[src/rtl/audio_codec_init_seq.sv]
// rtl/audio_codec_init_seq.sv - Codec register init sequencer with host Avalon-MM pass-through
// Optional poll timeout enabled by defining AUDIO_INIT_TIMEOUT_EN.
module audio_codec_init_seq #(
    parameter int RESET_WAIT     = 1000,
    parameter int TIMEOUT_CYCLES = 50000
) (
    input  logic        clk,
    input  logic        rst,
    input  logic        start,
    input  logic [4:0]  host_address,
    input  logic        host_select,
    input  logic        host_read,
    input  logic        host_write,
    input  logic [31:0] host_writedata,
    output logic [31:0] host_readdata,
    output logic        host_waitrequest,
    output logic [4:0]  m_address,
    output logic        m_select,
    output logic        m_read,
    output logic        m_write,
    output logic [31:0] m_writedata,
    input  logic [31:0] m_readdata,
    output logic        init_busy,
    output logic        init_done,
    output logic        init_error
);
    typedef enum logic [2:0] {
        S_WAIT_PWR, S_WRITE, S_POLL_RD, S_POLL_CHK, S_NEXT, S_DONE, S_ERROR
    } state_t;

    // One counter serves both the power-up wait and the per-write poll count.
    localparam int CNT_MAX = (RESET_WAIT > TIMEOUT_CYCLES) ? RESET_WAIT : TIMEOUT_CYCLES;
    localparam int CNT_W   = (CNT_MAX < 2) ? 1 : $clog2(CNT_MAX);
    localparam logic [CNT_W-1:0] WAIT_LAST = CNT_W'((RESET_WAIT > 0) ? RESET_WAIT - 1 : 0);
    localparam logic [3:0]       LAST_IDX  = 4'd10;

    state_t           r_state;
    state_t           w_next;
    logic [3:0]       r_idx;
    logic [CNT_W-1:0] r_cnt;
    logic             w_timeout;

`ifdef AUDIO_INIT_TIMEOUT_EN
    localparam logic [CNT_W-1:0] TIMEOUT_LAST =
        CNT_W'((TIMEOUT_CYCLES > 0) ? TIMEOUT_CYCLES - 1 : 0);
    assign w_timeout = (r_cnt >= TIMEOUT_LAST);
`else
    assign w_timeout = 1'b0;
`endif

    function automatic logic [15:0] f_entry(input logic [3:0] idx);
        case (idx)
            4'd0:    f_entry = {7'h0F, 9'h000};
            4'd1:    f_entry = {7'h00, 9'h017};
            4'd2:    f_entry = {7'h01, 9'h017};
            4'd3:    f_entry = {7'h02, 9'h079};
            4'd4:    f_entry = {7'h03, 9'h079};
            4'd5:    f_entry = {7'h04, 9'h012};
            4'd6:    f_entry = {7'h05, 9'h000};
            4'd7:    f_entry = {7'h06, 9'h000};
            4'd8:    f_entry = {7'h07, 9'h00A};
            4'd9:    f_entry = {7'h08, 9'h000};
            4'd10:   f_entry = {7'h09, 9'h001};
            default: f_entry = 16'h0000;
        endcase
    endfunction

    always_ff @(posedge clk) begin
        if (rst) begin
            r_state <= S_WAIT_PWR;
        end else begin
            r_state <= w_next;
        end
    end

    always_comb begin
        w_next = r_state;
        case (r_state)
            S_WAIT_PWR: if (r_cnt >= WAIT_LAST) w_next = S_WRITE;
            S_WRITE:    w_next = S_POLL_RD;
            S_POLL_RD:  w_next = S_POLL_CHK;
            S_POLL_CHK: begin
                // A final idle status wins over a timeout reached on the same poll.
                if (!m_readdata[0])  w_next = S_NEXT;
                else if (w_timeout)  w_next = S_ERROR;
                else                 w_next = S_POLL_RD;
            end
            S_NEXT:     w_next = (r_idx == LAST_IDX) ? S_DONE : S_WRITE;
            S_DONE,
            S_ERROR:    if (start) w_next = S_WAIT_PWR;
            default:    w_next = S_WAIT_PWR;
        endcase
    end

    always_ff @(posedge clk) begin
        if (rst) begin
            r_idx <= '0;
            r_cnt <= '0;
        end else begin
            case (r_state)
                S_WAIT_PWR: begin
                    r_cnt <= r_cnt + 1'b1;
                    r_idx <= '0;
                end
                S_WRITE:    r_cnt <= '0;
`ifdef AUDIO_INIT_TIMEOUT_EN
                S_POLL_CHK: r_cnt <= r_cnt + 1'b1;
`endif
                S_NEXT:     if (r_idx != LAST_IDX) r_idx <= r_idx + 1'b1;
                S_DONE,
                S_ERROR: begin
                    r_cnt <= '0;
                    r_idx <= '0;
                end
                default: ;
            endcase
        end
    end

    // Reset forces the quiet bus values combinationally, even mid-transfer.
    always_comb begin
        init_busy        = 1'b0;
        init_done        = 1'b0;
        init_error       = 1'b0;
        host_waitrequest = 1'b0;
        host_readdata    = '0;
        m_address        = '0;
        m_select         = 1'b0;
        m_read           = 1'b0;
        m_write          = 1'b0;
        m_writedata      = '0;
        if (rst) begin
            init_busy        = 1'b1;
            host_waitrequest = 1'b1;
        end else begin
            case (r_state)
                S_WRITE: begin
                    init_busy        = 1'b1;
                    host_waitrequest = 1'b1;
                    m_select         = 1'b1;
                    m_write          = 1'b1;
                    m_writedata      = {16'h0000, f_entry(r_idx)};
                end
                S_POLL_RD: begin
                    init_busy        = 1'b1;
                    host_waitrequest = 1'b1;
                    m_select         = 1'b1;
                    m_read           = 1'b1;
                    m_address        = 5'd1;
                end
                S_DONE, S_ERROR: begin
                    init_done     = (r_state == S_DONE);
`ifdef AUDIO_INIT_TIMEOUT_EN
                    init_error    = (r_state == S_ERROR);
`endif
                    m_address     = host_address;
                    m_select      = host_select;
                    m_read        = host_read;
                    m_write       = host_write;
                    m_writedata   = host_writedata;
                    host_readdata = m_readdata;
                end
                default: begin
                    init_busy        = 1'b1;
                    host_waitrequest = 1'b1;
                end
            endcase
        end
    end
endmodule

[config.mk]
export PLATFORM = asap7
export DESIGN_NAME = audio_codec_init_seq
export DESIGN_NICKNAME = d
export VERILOG_FILES = /design/src/rtl/audio_codec_init_seq.sv
export SDC_FILE = /design/constraint.sdc
export NUM_CORES = 1
export LEC_CHECK = 0
export BUFFER_PORTS_ARGS = -buffer_cell BUFx2_ASAP7_75t_R
export CAP_MARGIN = 20
export CORE_MARGIN = 1.2
export CORE_UTILIZATION = 42
export CORNER = BC
export CTS_BUF_LIST = BUFx4_ASAP7_75t_R BUFx8_ASAP7_75t_R BUFx16f_ASAP7_75t_R
export DETAILED_ROUTE_END_ITERATION = 6
export PLACE_DENSITY = 0.78
export SYNTH_ARGS = -nofsm -noshare
export SYNTH_HDL_FRONTEND = slang
export SYNTH_SLANG_ARGS = --single-unit
[constraint.sdc]
# times in ps, capacitances in fF
create_clock -name clk -period 210 [get_ports clk]
set_input_delay 10.5 -clock clk [delete_from_list [all_inputs] [get_ports clk]]
set_output_delay 10.5 -clock clk [all_outputs]
set_load 5 [all_outputs]
==> impl_summary.md, run 1 <==
GRT
The first global-routing pass estimated 1630 um of wire. In the global route stage, overall resource usage came out at 9.09%. The number of global-route vias before repair came to 3221. Entering global routing, the biggest net connects 40 pins. The global route total overflow is 0.

Pwr
Combinational logic burns 44.9% of the power. Per report_power, the sequential group accounts for 30.8% of the total. The worst-case IR drop observed on VDD is 5350 uV. The internal portion of the total power is 574 uW.

Net switching is 34.0% of the power. For this design the total switching power over the nets is 296 uW. The power per unit of standard cell area is 16800 nW/um^2. For this design the static power due to leakage is 0.0401 uW.

The share of total power dissipated in the clock network is 24.3%.

Die
The starting density of the core is 43.4%. The die area is 133 um^2. The y dimension of the die is 11.5 um. In this run the core area contains 33 standard-cell rows. The die extent in x is 11.5 um.

The placeable core region is 80.8 um^2. During I/O placement, the number of pins put on the boundary was 151.

Setup path
The dominant cell type by count on the critical path is BUFx6f_ASAP7_75t_R. The critical path crosses 6 cells after its start point. Traced cell by cell, the critical path runs through XNOR2x2, NOR2x2, BUFx6f, BUFx6f, AND3x1, BUFx3. The critical path data required time is 200 ps. Counting cells, the worst reg-to-reg path comes to 9. The type of destination of the critical path is an output port.

The kind of cell adding the most delay to the critical path is buffers and inverters. The critical path is of the reg2out type. The largest single stage delay on the critical path is 48 ps. In this run the worst path has a maximum fanout of 12. The worst setup path is launched from a register. Together, buffers and inverters on the worst path number 3. The critical path arrival is 205 ps. The largest individual stage delay along the critical path comes from the cell DFFHQNx2_ASAP7_75t_R.

Clock tree
The clock tree from TritonCTS is done. The clock-pin slew of the registers on the worst-case setup and hold paths is 17 ps. TritonCTS created 5 clock buffers.

In this run the number of H-tree levels came out at 2. Clock latency on the worst-skew pair, taken at its later pin, is 41 ps. Counting every sink on the clock net gives 33. The number of buffers on the longest clock path is 2. The root buffer cell chosen for the clock tree is BUFx4_ASAP7_75t_R.

Synthesis
The synthesized netlist devotes 1.83% of its cell area to XOR and XNOR gates. The number of nets produced by synthesis is 394. For this run, asynchronously set or reset flops after synthesis account for 0%. The main combinational cell family by area after synthesis is simple AND/OR/NAND/NOR gates. For this run, the number of Yosys warnings is 1.

The post-synth design cell area is 35.1 um^2. The distinct cell type count after synthesis is 31. The adder-cell share of the synthesized area is 0.748%. After synthesis, the mean cell area works out to 0.110 um^2. Synthesis inferred 33 register bits.

Of the total synthesized cell area, the portion taken by AND, OR, NAND and NOR gates is 39.1%. The post-synthesis instance total is 319. The register area share after synthesis is 27.4%. The synthesized-area fraction occupied by ao, oa, aoi and oai cells is 20.0%.

In the synthesized netlist the dominant register cell turns out to be DFFHQNx1_ASAP7_75t_R.

Final layout
Leaving out fill and tap cells, the most frequent cell in the layout is BUFx2_ASAP7_75t_R. The antenna diode count is 0. The layout has 409 filler cells.

At the end of the flow the core is filled with cells to 64.0%. After the last flow step, the layout net total stands at 556. The area taken by flip-flops and latches is 9.65 um^2. Leaving out fill and tap cells, the most frequent cells in the layout are 93 x BUFx2_ASAP7_75t_R, 84 x BUFx3_ASAP7_75t_R, 70 x AND3x1_ASAP7_75t_R. The area taken by multi-input logic gates is 21.9 um^2. In the final layout, the share of cells above drive strength 1 is 53.9%. The area added between synthesis and finish is 47.4%. The number of cells in the finished layout apart from fillers is 548.

Place
The placed cell count is 527. The half-perimeter wire length of the detailed placement result is 825 um. Routability-driven placement finished with a final weighted congestion of 0.565. During placement, the flow inserted port buffers numbering 149.

Job
The reported max-cap violation count is 0.

Routing
The detailed router finished its first iteration with 102 violations. Summed over all layers, the routed wires come to 1060 um. Before antenna repair, the detailed router went through 4 iterations. The detailed router placed 3592 vias in this run. Once detail routing completed, the nets flagged for antenna violations numbered 0. The average wire per standard cell is 1.93 um. The number of design rule violations left after detail routing is 0. The vias per cell is 6.55.

Hold path
The worst hold path passes through 3 cells. The worst hold path belongs to the class in2reg.

STA
The setup TNS after final layout is -50.4 ps. The number of setup violations in the final report is 21. Static timing analysis puts the maximum clock frequency at 4640 MHz. Between clock sinks in the finished design, the worst skew comes to 2.55 ps. Measured against its own limit, the worst slew margin works out to 84.0%. Across all setup checks in the final design, the least slack found is -5.53 ps. The share of the cycle needed by the critical path after routing is 103%. The number of hold-slack violations in the final timing report is 0. The final max-slew violation count is 0. The pin slew with the least headroom to its limit is 51.1 ps. Counting I/O delays and the setup requirement, the final critical path takes 216 ps. Setup repair after global routing could not meet its margin everywhere.

Outcome
The flow ran to the end, but the final reports show violations. The final reports fail on negative setup slack.
## kinds of logic (layout without fill, tap and decap cells)
kind of cell,Yosys count,count (layout)
simple gates,152,152
compound gates,65,65
buf+inv,62,225
flops,33,33
xor+xnor,4,4
fa+ha+maj,2,2
other cells,1,1
## worst min-delay path, delay by kind of cell
family / cells / cell delay (ps)
buffers and inverters: 2 / 35
AOI/OAI and AO/OA: 1 / 9
## power groups by stage
stage               sequential, uW  clock (uW)  combinational, uW
finish                         268         212                391
global route                   268         220                404
CTS                            268         213                380
detailed placement             280           0                334
global placement               280           0                332
floorplan                      276           0                260
## area by class of cell
cell class / count / area share (%)
multi-input combinational: 223 / 42.3
timing repair buffer: 186 / 30.3
sequential: 33 / 18.7
tap: 66 / 3.72
inverter: 31 / 2.82
clock buffer: 7 / 1.94
clock inverter: 1 / 0.141
tie: 1 / 0.0845
## stage by stage
stage	hold WS, ps	total power [uW]	setup slack (ps)	area [um^2]
finish	1.80	870	-5.53	51.7
global route	2.53	893	-10.3	51.7
CTS	2.27	861	-1.82	50.8
detailed placement	47.1	615	2.61	47.9
global placement	47.1	612	6.80	47.9
floorplan	31.8	536	-10.8	35.2
## cell usage after synthesis (all sizes together), types with 6 or more instances
master	count	area, um^2
AND3	70	6.12
AND2	15	1.31
OA211	7	0.816
INV	31	1.43
NAND2	12	1.05
AO21	13	1.14
BUF	31	2.38
OR3	20	1.76
AOI21	11	1.28
DFFHQN	33	9.62
OR4	7	0.729
OA21	17	1.74
AO32	11	1.28
OR2	6	0.525
NOR2	13	1.14
## per-layer routing
| metal | vias up | track usage, % | wire, um |
|---|---|---|---|
| M2 | 1798 | 21.6 | 406 |
| M1 | 1437 | - | - |
| M6 | 0 | 0 | 0 |
| M3 | 292 | 16.9 | 473 |
| M4 | 65 | 2.32 | 124 |
| M7 | - | 0 | 0 |
| M5 | 0 | 3.53 | 55 |
## path summary, 6_finish.rpt
check / start / end / slack, ps
min reg2reg: r_cnt[15] / r_cnt[15] / 49
max reg2reg: r_state[0] / register / 8
min: rst / r_cnt[6] / 2
max: r_state[0] / host_readdata[21] / -6
## timing repair
| item | CTS | global route |
|---|---|---|
| cloned | 3 | 0 |
| setup buffers | 7 | 3 |
| pin swaps | 6 | 1 |
| resized for setup | 31 | 46 |
| hold buffers | 0 | 0 |
| endpoints found under the setup margin | 75 | 72 |
| endpoints found under the hold margin | 0 | 0 |
(Power assumes the default switching activity.)
==> inputs of run 2 (changes only) <==
--- a/config.mk
+++ b/config.mk
@@ -12,7 +12,8 @@
 export CORNER = BC
 export CTS_BUF_LIST = BUFx4_ASAP7_75t_R BUFx8_ASAP7_75t_R BUFx16f_ASAP7_75t_R
 export DETAILED_ROUTE_END_ITERATION = 6
-export PLACE_DENSITY = 0.78
+export PLACE_DENSITY = 0.79
+export RECOVER_POWER = 50
 export SYNTH_ARGS = -nofsm -noshare
 export SYNTH_HDL_FRONTEND = slang
 export SYNTH_SLANG_ARGS = --single-unit
==> run 2 against run 1 <==
Compared with the run above:
- the run still ends with negative setup slack unresolved
- non-clock buffer count grew 2
- design area rose by 0.31%
- cell count is 0.73% higher
- first-iteration DRC count rose by 2.0%
- via count increased by 2.8%
- clock skew is 0.55 ps lower
- global-route usage up 0.29 points
- maximum frequency shrank 0.64%
- sequential power about the same
- sequential cell count unchanged
- critical path depth down 1
- core utilization is 0.20 points higher
==> impl_summary.md, run 2 (synthesis results as in run 1) <==
Outcome
The flow ran to the end, but the final reports show violations. The final reports fail on negative setup slack.

Place
The placed cell count came to 529 (+0.38%). The half-perimeter wire length of the detailed placement result was 835 um (+1.3%). The number of port buffers is 149 (unchanged). The post-detailed-placement cell area is 48.0 um^2 (+0.24%). The placer's final routability congestion estimate was 0.559 (-1.1%).

Routing
The final wirelength came to 1070 um (+1.3%). The number of design rule violations left after detail routing is 0 (unchanged). The average wire per standard cell is 1.95 um (+0.59%). The number of design-rule violations left by the first detailed-router iteration is 104 (+2.0%). The vias after detailed routing is 3693 (+2.8%). The first-pass iteration count of the detailed router came to 4 (unchanged). The final antenna-violating net count is 0 (unchanged). The vias per cell was 6.69 (+2.1%).

Setup path
The worst setup path is launched from a register. The slowest stage of the critical path is the DFFHQNx2_ASAP7_75t_R cell. The critical-path maximum fanout was 10 (-2). The delay of the slowest cell on the worst path was 50 ps (about the same). The critical path class is reg2out. The critical path data required time is 200 ps (about the same).

The path length in cells of the critical path came to 5 (-1). The worst reg-to-reg setup slack was 6 ps (-3 ps). The critical path arrival is 206 ps (about the same). The count of cells along the worst register-to-register path was 9 (unchanged). The kind of cell adding the most delay to the critical path is flip-flops.

The startpoint identified for the worst register-to-register timing path is r_state[0]. STA classifies the critical path endpoint as an output port. Traced cell by cell, the critical path runs through XNOR2x2, NOR2x2, BUFx6f, AND3x1, BUFx3. The number of buffers and inverters on the critical path is 2 (-1).

STA
The final max-slew violation count came to 0 (unchanged). The peak clock frequency supported by timing came to 4610 MHz (-0.64%). The worst setup skew after layout was 2.00 ps (-0.552 ps). Setup repair after global routing could not meet its margin everywhere. The number of setup violations in the final report is 68 (+220%).

The number of hold-slack violations in the final timing report is 0 (unchanged). The worst-case setup margin in the final layout came to -6.91 ps (-1.38 ps). The share of the cycle needed by the critical path after routing was 103% (+0.66 points). The max-slew headroom at the worst pin is 85.5% (+1.5 points). The pin slew with the least headroom to its limit is 46.3 ps (-4.79 ps). The post-layout minimum cycle time is 217 ps (+1.38 ps).

Die
The placeable core region is 80.8 um^2 (unchanged). The y dimension of the die is 11.5 um (unchanged). The die extent in x came to 11.5 um (unchanged).

The die area is 133 um^2 (unchanged). The starting density of the core came to 43.4% (unchanged). The number of placement rows is 33 (unchanged).

The count of pins on the block boundary was 151 (unchanged).

Clock tree
The clock insertion delay at the later pin of the skew report is 40 ps (about the same). The H-tree depth reported by CTS was 2 (unchanged). The clock-pin slew of the registers on the worst-case setup and hold paths is 15 ps (-2 ps). The total clock sinks is 33 (unchanged). TritonCTS built the clock tree. The tree is rooted in a BUFx4_ASAP7_75t_R. The number of buffers on the longest clock path came to 2 (unchanged). The TritonCTS buffer count came to 5 (unchanged).

GRT
The total global routing track utilization is 9.38% (+0.29 points). The global route total overflow is 0 (unchanged). The number of global-route vias before repair was 3302 (+2.5%). The wire length of the first global-routing pass is 1670 um (+2.8%). The maximum number of pins on one net before global-route repair is 68 (+70%).

Hold path
The worst hold path begins at rst. The type of the worst min-delay path is in2reg. The worst-case hold path end point is r_idx[2]. The number of cells on the worst hold path was 3 (unchanged).

Final layout
The most frequent standard cell in the layout excluding fill and tap cells is BUFx3_ASAP7_75t_R. In the layout the commonest cells are 98 x BUFx3_ASAP7_75t_R, 79 x BUFx2_ASAP7_75t_R, 69 x AND3x1_ASAP7_75t_R. The area growth from synthesis to layout is 47.8%. The antenna diode count was 0 (unchanged). The fraction of final layout cells sized beyond drive strength 1 is 53.7% (-0.24 points). The number of cells in the finished layout apart from fillers is 552 (+0.73%). The final cell area excluding filler cells came to 51.9 um^2 (+0.31%). The total of fill cells in the finished design is 421 (+2.9%).

The final net count came to 560 (+0.72%).

Pwr
The leakage power summed over all cells is 0.0405 uW (+0.90%). The power per unit of standard cell area is 16100 nW/um^2 (-4.1%). The worst-case vdd ir drop is 4130 uV (-23%).

Job
The reported max-cap violation count is 0 (unchanged).
## run 2: power by group
| group | total (uW) | leakage, uW | internal [uW] | switching, uW |
|---|---|---|---|---|
| sequential | 269 | 0.00536 | 259 | 10.1 |
| combinational | 400 | 0.0345 | 197 | 203 |
| clock | 168 | 0.000609 | 90.4 | 77.8 |
## run 2: area by class of cell
type	instances	area [um^2]	share of cell area, %
tie cells	1	0.0437	0.0843
flip-flops and latches	33	9.65	18.6
well taps	66	1.92	3.71
inverters	31	1.44	2.78
clock buffers	8	0.816	1.57
multi-input cells	225	22.0	42.4
repair buffers	188	16.0	30.8
## run 2: repair_timing
action / in CTS / in global routing
gates cloned: 6 / 1
pin swaps: 13 / 18
setup buffers: 6 / 2
gates resized for setup: 92 / 8
hold buffers: 0 / 0
setup endpoints to repair: 74 / 74
## run 2: worst reg2reg max path: stages (launching register included)
cell                  delay [ps]
DFFHQNx2_ASAP7_75t_R          51
BUFx3_ASAP7_75t_R             21
NAND2x2_ASAP7_75t_R           13
NOR2x1_ASAP7_75t_R            15
AND3x1_ASAP7_75t_R            16
AOI21x1_ASAP7_75t_R           15
INVx3_ASAP7_75t_R             11
AND2x2_ASAP7_75t_R            17
AO21x1_ASAP7_75t_R            20
OA211x2_ASAP7_75t_R           24
## run 2: worst max-delay path by stage
| stage | endpoint | start | slack, ps |
|---|---|---|---|
| 3_5_place_dp | register | r_state[1] | 4 |
| 4_1_cts | m_writedata[12] | r_state[0] | -5 |
| 2_1_floorplan | r_cnt[12] | r_cnt[0] | -11 |
| 5_1_grt | host_readdata[31] | r_state[0] | -11 |
| 3_3_place_gp | register | r_state[1] | 7 |
| 6_report | host_readdata[31] | r_state[0] | -7 |
## run 2: through the flow
step	total power (uW)	setup TNS [ps]	util (%)	hold WS [ps]	setup slack (ps)
6_report	838	-184	64.2	8.95	-6.91
5_1_grt	859	-525	64.2	9.54	-10.8
4_1_cts	827	-100	63.7	8.78	-4.75
3_5_place_dp	613	0	59.3	46.6	3.99
3_3_place_gp	609	0	59.3	46.6	7.44
2_1_floorplan	536	-10.8	-	31.8	-10.8
## run 2: metal layers
metal  vias to the layer above  part of all wire, %  global-route usage (%)  wire [um]
M7                           -                    0                       0          0
M6                           0                    0                       0          0
M5                           0                  4.5                    3.19         48
M4                          57                   12                    3.01        125
M3                         309                   46                    17.9        491
M2                        1878                   38                    21.6        409
M1                        1449                    -                       -          -
==> inputs of run 3 (changes only) <==
--- a/config.mk
+++ b/config.mk
@@ -12,7 +12,7 @@
 export CORNER = BC
 export CTS_BUF_LIST = BUFx4_ASAP7_75t_R BUFx8_ASAP7_75t_R BUFx16f_ASAP7_75t_R
 export DETAILED_ROUTE_END_ITERATION = 6
-export PLACE_DENSITY = 0.79
+export PLACE_DENSITY = 0.82
 export RECOVER_POWER = 50
 export SYNTH_ARGS = -nofsm -noshare
 export SYNTH_HDL_FRONTEND = slang
==> run 3 against run 2 <==
Compared with the run above:
- the run still ends with negative setup slack unresolved
- sequential cell count unchanged
- routed wire length down 1.5%
- clock power is essentially flat
- count of clock-buffer cells in the layout shrank 1
- maximum frequency shrank 2.6%
- combinational power fell by 3%
- worst hold slack worse by 0.52 ps
- design area rose by 1.1%
- power shrank 1.9%
- critical path type unchanged
- critical endpoint is now m_writedata[6]
==> impl_summary.md, run 3 (synthesis results as in run 1) <==
Clock tree
The clock tree from TritonCTS is done. Clock tree synthesis selected as its root buffer the cell BUFx4_ASAP7_75t_R. The hold buffer count at CTS is 0 (unchanged). The clock insertion delay at the later pin of the skew report is 41 ps (about the same). The TritonCTS buffer count is 5 (unchanged).

The H-tree depth reported by CTS is 2 (unchanged). The total clock sinks is 33 (unchanged). The clock-pin slew of the registers on the worst-case setup and hold paths is 15 ps (about the same). The number of buffers on the longest clock path is 2 (unchanged).

Setup path
The signal on the critical path passes through BUFx3, XNOR2x2, NOR2x2, BUFx6f, AND2x2, AO21x1, BUFx3. The critical path class is reg2out. The dominant cell type by count on the critical path is BUFx3_ASAP7_75t_R.

The critical-path maximum fanout is 4 (-6). The delay of the slowest cell on the worst path was 43 ps (-7 ps). The critical path arrival came to 212 ps (+6 ps).

The worst reg-to-reg setup slack is -9 ps (-15 ps). The critical path data required time came to 200 ps (about the same). STA classifies the critical path endpoint as an output port. The worst register-to-register path begins at r_state[1].

The count of cells along the worst register-to-register path was 10 (+1). The standard cell with the maximum stage delay on the critical path is DFFHQNx1_ASAP7_75t_R. The type of origin of the critical path is a register.

Routing
The vias per cell was 6.59 (-1.5%). The number of design rule violations left after detail routing is 0 (unchanged). The final antenna-violating net count is 0 (unchanged). The vias after detailed routing is 3651 (-1.1%). The final wirelength is 1060 um (-1.5%). The average wire per standard cell is 1.91 um (-1.8%). The number of design-rule violations left by the first detailed-router iteration is 80 (-23%). The first-pass iteration count of the detailed router is 4 (unchanged).

STA
The number of hold-slack violations in the final timing report is 0 (unchanged). The number of setup violations in the final report came to 74 (+8.8%). The final max-slew violation count was 0 (unchanged). The pin slew with the least headroom to its limit is 48.5 ps (+2.19 ps). The smallest hold slack came to 8.43 ps (-0.523 ps). The max-slew headroom at the worst pin came to 84.8% (-0.68 points). The peak clock frequency supported by timing came to 4490 MHz (-2.6%). Setup repair after global routing could not meet its margin everywhere. The post-layout minimum cycle time is 223 ps (+5.76 ps). The share of the cycle needed by the critical path after routing was 106% (+2.7 points).

The worst-case setup margin in the final layout is -12.7 ps (-5.76 ps). The worst setup skew after layout came to 2.26 ps (+0.265 ps).

Die
The die area is 133 um^2 (unchanged). The y dimension of the die is 11.5 um (unchanged). The placeable core region is 80.8 um^2 (unchanged). The count of pins on the block boundary came to 151 (unchanged). The number of placement rows is 33 (unchanged). The die extent in x is 11.5 um (unchanged). The starting density of the core is 43.4% (unchanged).

Job
The reported max-cap violation count is 0 (unchanged).

Pwr
The power per unit of standard cell area is 15700 nW/um^2 (-3.0%). The worst-case vdd ir drop is 5390 uV (+31%). The leakage power summed over all cells is 0.0416 uW (+2.9%).

GRT
The total global routing track utilization came to 9.35% (-0.029 points). The global route total overflow is 0 (unchanged). The wire length of the first global-routing pass was 1660 um (-0.78%). The maximum number of pins on one net before global-route repair is 36 (-47%). The number of global-route vias before repair is 3379 (+2.3%).

Hold path
The startpoint of the lowest-slack hold path is rst. The path with the worst hold slack has its endpoint at r_cnt[5]. The type of the worst min-delay path is in2reg. The number of cells on the worst hold path is 3 (unchanged).

Place
The half-perimeter wire length of the detailed placement result is 795 um (-4.8%). The worst setup timing slack at the placement stage is 7.36 ps (+3.37 ps). The number of port buffers is 149 (unchanged).

The placer's final routability congestion estimate is 0.579 (+3.6%).

Final layout
The antenna diode count is 0 (unchanged). In the layout the commonest cells are 94 x BUFx2_ASAP7_75t_R, 82 x BUFx3_ASAP7_75t_R, 69 x AND3x1_ASAP7_75t_R. The final net count is 563 (+0.54%). The most frequent standard cell in the layout excluding fill and tap cells is BUFx2_ASAP7_75t_R.

The fraction of final layout cells sized beyond drive strength 1 is 54.7% (+1.0 points). The final core area utilization is 64.9% (+0.70 points). Relative to the synthesized area, the layout overhead comes to 49.5%.

Outcome
The flow ran to the end, but the final reports show violations. The final reports fail on negative setup slack.
-- run 3: metal layers --
metal | GRT usage, % | wire (um)
M5 | 3.90 | 80
M2 | 20.4 | 372
M4 | 3.24 | 124
M6 | 0 | 0
M3 | 18.0 | 480
M7 | 0 | 0
-- run 3: worst max path at each step --
stage,startpoint,to,slack (ps),depth (start not counted)
6_report,r_state[0],m_writedata[6],-13,7
5_1_grt,r_state[0],host_readdata[18],-18,7
4_1_cts,r_state[0],host_readdata[18],-10,7
3_5_place_dp,r_cnt[2],r_cnt[12],7,6
3_3_place_gp,r_cnt[2],r_cnt[12],9,6
2_1_floorplan,r_cnt[0],r_cnt[12],-11,7
-- run 3: area by class of cell --
class / instances / area [um^2]
fill: 399 / 28.4
multi-input combinational: 223 / 22.0
timing repair buffer: 193 / 16.7
sequential: 33 / 9.62
tap: 66 / 1.92
inverter: 31 / 1.46
clock buffer: 7 / 0.787
tie: 1 / 0.0437
-- run 3: critical path, delay by kind of cell, from the launching register on --
| kind | cells | cell delay, ps |
|---|---|---|
| XOR/XNOR | 1 | 28 |
| flip-flops | 1 | 43 |
| AND/OR/NAND/NOR | 2 | 34 |
| buffers and inverters | 3 | 51 |
| AO/OA/AOI/OAI | 1 | 15 |
-- run 3: power by group --
| part | total (uW) | switching [uW] | leakage (uW) | internal (uW) |
|---|---|---|---|---|
| clock | 166 | 76.3 | 0.000609 | 89.4 |
| sequential | 267 | 8.31 | 0.00527 | 258 |
| combinational | 389 | 200 | 0.0357 | 189 |
-- run 3: repair_timing --
item,4_1_cts,5_1_grt
setup endpoints to repair,75,85
gates resized for setup,72,18
pin swaps,14,11
cloned,2,0
setup buffers,7,11
-- run 3: per-stage QoR --
stage               cell area, um^2  total power (uW)  TNS [ps]  cells
global route                   52.5               847      -932    554
floorplan                      35.2               536     -10.8    319
global placement               47.8               606         0    527
CTS                            51.0               812      -412    543
detailed placement             47.8               609         0    527
finish                         52.5               821      -518    554
